[src/rtl/ov7670_dvp_tx.sv]
// ov7670_dvp_tx
//   Sensor emulator for the OV7670 DVP interface. It drives VSYNC, HREF and
//   an 8-bit data bus with RGB565 timing and byte order, synchronous to pclk.
//   Pixels come from an upstream valid/ready stream. With
//   OV7670_DVP_TX_PATTERN_EN defined, an internal 8-bar colour-bar generator
//   can take the place of the stream.
//
// Ports
//   pclk, reset      rising-edge clock; asynchronous active-high reset
//   enable           start a frame; only looked at on frame boundaries
//   pix_data/valid   RGB565 pixel stream input
//   pix_ready        combinational: a pixel is taken this cycle
//   vsync, href, d   DVP outputs (registered)
//   frame_done       one-cycle pulse on the last V_BACK cycle (registered)
//   busy             state is not IDLE
//   underflow        sticky: a pixel slot found pix_valid low (registered)
//   underflow_clr    clears underflow; a set in the same cycle wins
//   pattern_sel      only with OV7670_DVP_TX_PATTERN_EN; 1 = colour bars
module ov7670_dvp_tx #(
  parameter int H_ACTIVE  = 640,
  parameter int V_ACTIVE  = 480,
  parameter int H_BLANK   = 144,
  parameter int VSYNC_LEN = 3136,
  parameter int V_FRONT   = 2,
  parameter int V_BACK    = 2
) (
  input  logic        pclk,
  input  logic        reset,
  input  logic        enable,
  input  logic [15:0] pix_data,
  input  logic        pix_valid,
  output logic        pix_ready,
  output logic        vsync,
  output logic        href,
  output logic [7:0]  d,
  output logic        frame_done,
  output logic        busy,
  output logic        underflow,
  input  logic        underflow_clr
`ifdef OV7670_DVP_TX_PATTERN_EN
  ,
  input  logic        pattern_sel
`endif
);

  localparam int LINE_LEN = 2 * H_ACTIVE;
  localparam int HMAX_A   = (VSYNC_LEN > LINE_LEN) ? VSYNC_LEN : LINE_LEN;
  localparam int HMAX     = (HMAX_A > H_BLANK) ? HMAX_A : H_BLANK;
  localparam int HW       = $clog2(HMAX + 1);
  localparam int LW       = $clog2(V_ACTIVE + 1);

  typedef enum logic [2:0] {
    S_IDLE, S_VSYNC, S_V_FRONT, S_LINE, S_H_BLANK, S_V_BACK
  } state_t;

  state_t        state_r, state_next_s;
  logic [HW-1:0] hcnt_r, hcnt_next_s;
  logic [LW-1:0] lcnt_r, lcnt_next_s;
  logic          load_s;
  logic          uf_set_s;
  logic [15:0]   pixel_s;
  logic [7:0]    lo_byte_r;
  logic          pat_r;

  // Next-state and counter logic; hcnt restarts from zero on every transition
  always_comb begin
    state_next_s = state_r;
    hcnt_next_s  = hcnt_r;
    lcnt_next_s  = lcnt_r;
    case (state_r)
      S_IDLE: begin
        if (enable) begin
          state_next_s = S_VSYNC;
          hcnt_next_s  = '0;
        end else begin
          state_next_s = S_IDLE;
        end
      end
      S_VSYNC: begin
        if (hcnt_r == HW'(VSYNC_LEN - 1)) begin
          state_next_s = S_V_FRONT;
          hcnt_next_s  = '0;
        end else begin
          hcnt_next_s  = hcnt_r + HW'(1);
        end
      end
      S_V_FRONT: begin
        if (hcnt_r == HW'(V_FRONT - 1)) begin
          state_next_s = S_LINE;
          hcnt_next_s  = '0;
        end else begin
          hcnt_next_s  = hcnt_r + HW'(1);
        end
      end
      S_LINE: begin
        if (hcnt_r == HW'(LINE_LEN - 1)) begin
          hcnt_next_s = '0;
          if (lcnt_r == LW'(V_ACTIVE - 1)) begin
            state_next_s = S_V_BACK;
            lcnt_next_s  = '0;
          end else begin
            state_next_s = S_H_BLANK;
            lcnt_next_s  = lcnt_r + LW'(1);
          end
        end else begin
          hcnt_next_s = hcnt_r + HW'(1);
        end
      end
      S_H_BLANK: begin
        if (hcnt_r == HW'(H_BLANK - 1)) begin
          state_next_s = S_LINE;
          hcnt_next_s  = '0;
        end else begin
          hcnt_next_s  = hcnt_r + HW'(1);
        end
      end
      S_V_BACK: begin
        if (hcnt_r == HW'(V_BACK - 1)) begin
          state_next_s = enable ? S_VSYNC : S_IDLE;
          hcnt_next_s  = '0;
        end else begin
          hcnt_next_s  = hcnt_r + HW'(1);
        end
      end
      default: begin
        state_next_s = S_IDLE;
        hcnt_next_s  = '0;
        lcnt_next_s  = '0;
      end
    endcase
  end

  // A pixel is fetched in the cycle before every even (high-byte) slot of a line
  assign load_s = (state_next_s == S_LINE) && (hcnt_next_s[0] == 1'b0);
  assign busy   = (state_r != S_IDLE);

`ifdef OV7670_DVP_TX_PATTERN_EN
  // Colour of the bar covering a given pixel column
  function automatic logic [15:0] bar_color(input int col);
    case ((col * 8) / H_ACTIVE)
      0:       bar_color = 16'hFFFF;
      1:       bar_color = 16'hFFE0;
      2:       bar_color = 16'h07FF;
      3:       bar_color = 16'h07E0;
      4:       bar_color = 16'hF81F;
      5:       bar_color = 16'hF800;
      6:       bar_color = 16'h001F;
      default: bar_color = 16'h0000;
    endcase
  endfunction

  // Pixel source select: the column of the upcoming pixel is hcnt_next/2
  always_comb begin
    pix_ready = load_s && !pat_r;
    uf_set_s  = pix_ready && !pix_valid;
    if (pat_r) begin
      pixel_s = bar_color(int'(hcnt_next_s >> 1));
    end else begin
      pixel_s = pix_valid ? pix_data : 16'h0000;
    end
  end

  // Pattern select is captured on entry to VSYNC and held for the whole frame
  always_ff @(posedge pclk or posedge reset) begin
    if (reset) begin
      pat_r <= 1'b0;
    end else if ((state_next_s == S_VSYNC) && (state_r != S_VSYNC)) begin
      pat_r <= pattern_sel;
    end else begin
      pat_r <= pat_r;
    end
  end
`else
  assign pat_r = 1'b0;

  // Stream-only pixel source; a missing pixel is replaced by black
  always_comb begin
    pix_ready = load_s && !pat_r;
    uf_set_s  = pix_ready && !pix_valid;
    pixel_s   = pix_valid ? pix_data : 16'h0000;
  end
`endif

  // State, counters and outputs; outputs are computed from next-state values
  // so they line up with the state they describe
  always_ff @(posedge pclk or posedge reset) begin
    if (reset) begin
      state_r    <= S_IDLE;
      hcnt_r     <= '0;
      lcnt_r     <= '0;
      vsync      <= 1'b0;
      href       <= 1'b0;
      d          <= 8'h00;
      lo_byte_r  <= 8'h00;
      frame_done <= 1'b0;
      underflow  <= 1'b0;
    end else begin
      state_r    <= state_next_s;
      hcnt_r     <= hcnt_next_s;
      lcnt_r     <= lcnt_next_s;
      vsync      <= (state_next_s == S_VSYNC);
      href       <= (state_next_s == S_LINE);
      frame_done <= (state_next_s == S_V_BACK) && (hcnt_next_s == HW'(V_BACK - 1));
      if (load_s) begin
        d         <= pixel_s[15:8];
        lo_byte_r <= pixel_s[7:0];
      end else if (state_next_s == S_LINE) begin
        d         <= lo_byte_r;
      end else begin
        d         <= 8'h00;
      end
      if (uf_set_s) begin
        underflow <= 1'b1;
      end else if (underflow_clr) begin
        underflow <= 1'b0;
      end else begin
        underflow <= underflow;
      end
    end
  end

endmodule
[config.mk]
export PLATFORM = asap7
export DESIGN_NAME = ov7670_dvp_tx
export DESIGN_NICKNAME = d
export VERILOG_FILES = /design/src/rtl/ov7670_dvp_tx.sv
export SDC_FILE = /design/constraint.sdc
export NUM_CORES = 1
export LEC_CHECK = 0
export ABC_CLOCK_PERIOD_IN_PS = 837
export BUFFER_PORTS_ARGS = -buffer_cell BUFx4_ASAP7_75t_R
export CORE_MARGIN = 3
export CORE_UTILIZATION = 50
export CORNER = BC
export CTS_BUF_LIST = BUFx8_ASAP7_75t_R
export DETAILED_ROUTE_END_ITERATION = 12
export PLACE_DENSITY = 0.74
export SLEW_MARGIN = 30
export SYNTH_ARGS = -nofsm -noshare
export SYNTH_HDL_FRONTEND = slang
export SYNTH_SLANG_ARGS = --single-unit
[constraint.sdc]
# times in ps, capacitances in fF
create_clock -name pclk -period 837 [get_ports pclk]
set_input_delay 167.4 -clock pclk [delete_from_list [all_inputs] [get_ports pclk]]
set_output_delay 167.4 -clock pclk [all_outputs]
set_load 0.5 [all_outputs]
==> run metrics <==
outcome completed; unrepaired setup endpoints after global routing no; # nets final 388; ys flop type DFFASRHQNx1_ASAP7_75t_R; Synth async-reset ratio 100%; worst-case clock buffer depth 2; Crit path max-delay family simple AND/OR/NAND/NOR gates; Routability Congestion 0.536; count of pins over their slew limit 0; Internal 0.0000887 W; buffers inserted during post-CTS setup optimization 0; number of failing setup endpoints in the final timing report 0; startpoint type of the worst setup path flop; wire length reported by the detailed router 789 um; share of total power in combinational logic 8.3%; Crit Reg-Reg Endpoint frame_done; cell chain of the critical path OR4x1, OR5x1, OR2x2, OA211x2, AO221x1, INVx5, BUFx4; global-route wire length before repair 1280 um; Tot GR Track Use 4.21%; Register-to-Register Setup Slack 512 ps; DR WL/cell 1.83 um; area growth from synthesis to final layout 16.9%; Port Buffer Count 34; instance count of the mapped netlist 300; CP bufs+invs 2; r2r startpoint hcnt_r[2]; kind of critical path reg2out; startpoint of the most critical setup path hcnt_r[2]; Antenna Nets Post-Route 0; max_slew headroom 68.4%; end point of the critical path pix_ready; required time at the worst-slack endpoint 670 ps; total non-filler cell area in the finished layout 47.4 sq um; number of diodes added for antenna fixing 0; buffer type at the clock tree root BUFx8_ASAP7_75t_R; clock slew seen by the registers of the worst setup and hold paths 15 ps; initial standard-cell utilization of the core 52.4%; minimum clock period after layout 518 ps; clock tree from TritonCTS done; site row count 32; max_cap viols 0; Starting DRT DRC Count 50; I/O pin count 35; final hold violation count 0; CP max FO 10; DPL Wire Length 616 um; cell area after placement 46.2 sq um; final core occ 61.2%; most common cell after layout, fill and taps aside INVx1_ASAP7_75t_R; Final Total Pwr 0.000121 W; Worst Reg-to-Reg Cells 7; clock tree sinks 44; Hold Crit Class reg2reg; stage delay of the slowest cell on the critical path 58 ps; full die area 225 sq um; fraction of final layout cells with drive strength greater than 1 25.8%; switch share 27.0%; clock latency on the worst-skew pair 38 ps; post-synthesis cell area 40.6 sq um; Resize count post-CTS 0; Least-Margin Pin Slew 101 ps; maximum number of pins on one net before global-route repair 45; cell with the largest stage delay on the worst path DFFASRHQNx1_ASAP7_75t_R; proportion of synthesized chip area in sequential cells 41.1%; first-pass detailed-route iteration total 3; WHS Path Cells 1; worst IR drop on VDD 0.868 mV; M3 WL 373 um; FILL cells 423; number of distinct standard cells referenced by the synthesized netlist 35; Setup Total Neg Slack 0 ps; PwrDens 2560 nW/um^2; routed vias/inst 6.79; routed length on M4 59 um; commonest cells after routing, fill and taps aside 45 x INVx1_ASAP7_75t_R, 44 x DFFASRHQNx1_ASAP7_75t_R, 44 x TIEHIx1_ASAP7_75t_R; Warnings, synthesis 1; Synth Register Bits 44; Setup crit end kind primary output; NetSw 0.0000327 W; clock group share of total power 49.3%; Setup WS pre-CTS 348 ps; Worst Slack Setup Final 319 ps; area of the core 77.4 sq um; die boundary width 15.0 um; via count of the first global-routing pass 2663; Post-Syn Area per Cell 0.135 sq um; final worst-path cycle share 61.9%; DIE HEIGHT 15.0 um; H-tree levels 2; worst clock skew 3.29 ps; M2 layer wirelength in the final routing 304 um; leakage dissipation 25.4 nW; Worst Path Arrival 351 ps; number of cells on the critical path 7; cts bufs inserted 5; hold buffer count at cts 0; max frequency 1.93 GHz; global route total overflow 0; sequential cell fraction of total power 42.4%; Vias 2934; final routed DRC violation total 0
## metrics by stage
stage | std cells | hold WS, ps
after floorplan | 343 | 37.0
after global placement | 424 | 38.8
after detailed placement | 424 | 38.8
after CTS | 432 | 39.3
after global routing | 432 | 41.7
final | 432 | 39.3
## layer usage
metal,global-route usage (%),vias to the layer above,share of wire [%]
M1,-,1132,-
M2,9.87,1604,39
M3,7.78,154,47
M4,1.09,42,7.5
M5,1.84,2,6.5
M6,0,0,0
M7,0,-,0
## power groups by stage
stage,combinational [W],sequential (W),clock [W]
after global placement,0.00000993,0.0000527,0
after floorplan,0.00000593,0.0000527,0
final,0.0000100,0.0000515,0.0000599
after CTS,0.0000100,0.0000515,0.0000610
after detailed placement,0.00000999,0.0000527,0
after global routing,0.0000106,0.0000515,0.0000632
## registers in the layout, summed over array words and instances, names as in the netlist
| register | count |
|---|---|
| d | 8 |
| frame_done | 1 |
| hcnt_r | 12 |
| href | 1 |
| lcnt_r | 9 |
| lo_byte_r | 8 |
| state_r | 3 |
| underflow | 1 |
| vsync | 1 |
## worst min-delay path by stage
stage / end / slack [ps] / start
after global placement: underflow / 39 / underflow
after CTS: underflow / 39 / underflow
after detailed placement: underflow / 39 / underflow
after global routing: underflow / 42 / underflow
after floorplan: underflow / 37 / underflow
final: underflow / 39 / underflow
## cells by family (layout without fill, tap and decap cells)
kind of cell              Yosys count  after routing  synth area share [%]
AOI/OAI and AO/OA                  88             88                  23.6
xor gates and xnor gates            1              1                 0.395
buffers and inverters              64             89                  9.20
DFF                                44             44                  41.1
other                               1             44                 0.108
and+or+nand+nor                   102            102                  25.5
## cell type report
cell class,instances,area (sq um),area share [%]
clock buffer,6,1.05,2.21
clock inverter,2,0.131,0.277
inverter,46,2.08,4.40
multi-input combinational,191,20.1,42.4
sequential,44,16.7,35.2
tap,64,1.87,3.94
tie,44,1.92,4.06
timing repair buffer,35,3.56,7.50
## cells in the mapped netlist, types with 2 or more instances
cell type | count | area (sq um)
AND2x2_ASAP7_75t_R | 7 | 0.612
AND3x1_ASAP7_75t_R | 7 | 0.612
AND4x1_ASAP7_75t_R | 9 | 0.919
AND5x1_ASAP7_75t_R | 8 | 0.933
AO21x1_ASAP7_75t_R | 23 | 2.01
AO32x1_ASAP7_75t_R | 3 | 0.350
AOI21x1_ASAP7_75t_R | 14 | 1.63
AOI22x1_ASAP7_75t_R | 3 | 0.437
BUFx2_ASAP7_75t_R | 9 | 0.656
BUFx3_ASAP7_75t_R | 5 | 0.437
BUFx6f_ASAP7_75t_R | 3 | 0.437
DFFASRHQNx1_ASAP7_75t_R | 44 | 16.7
INVx1_ASAP7_75t_R | 44 | 1.92
NAND2x1_ASAP7_75t_R | 13 | 1.14
NAND2x2_ASAP7_75t_R | 2 | 0.292
NAND3x1_ASAP7_75t_R | 10 | 1.60
NOR2x1_ASAP7_75t_R | 8 | 0.700
OA211x2_ASAP7_75t_R | 3 | 0.350
OA21x2_ASAP7_75t_R | 21 | 2.14
OAI21x1_ASAP7_75t_R | 14 | 1.63
OAI22x1_ASAP7_75t_R | 2 | 0.292
OR2x2_ASAP7_75t_R | 15 | 1.31
OR3x1_ASAP7_75t_R | 12 | 1.05
OR4x1_ASAP7_75t_R | 6 | 0.612
OR5x1_ASAP7_75t_R | 5 | 0.583
No activity file was read; power rests on OpenSTA's default activity.
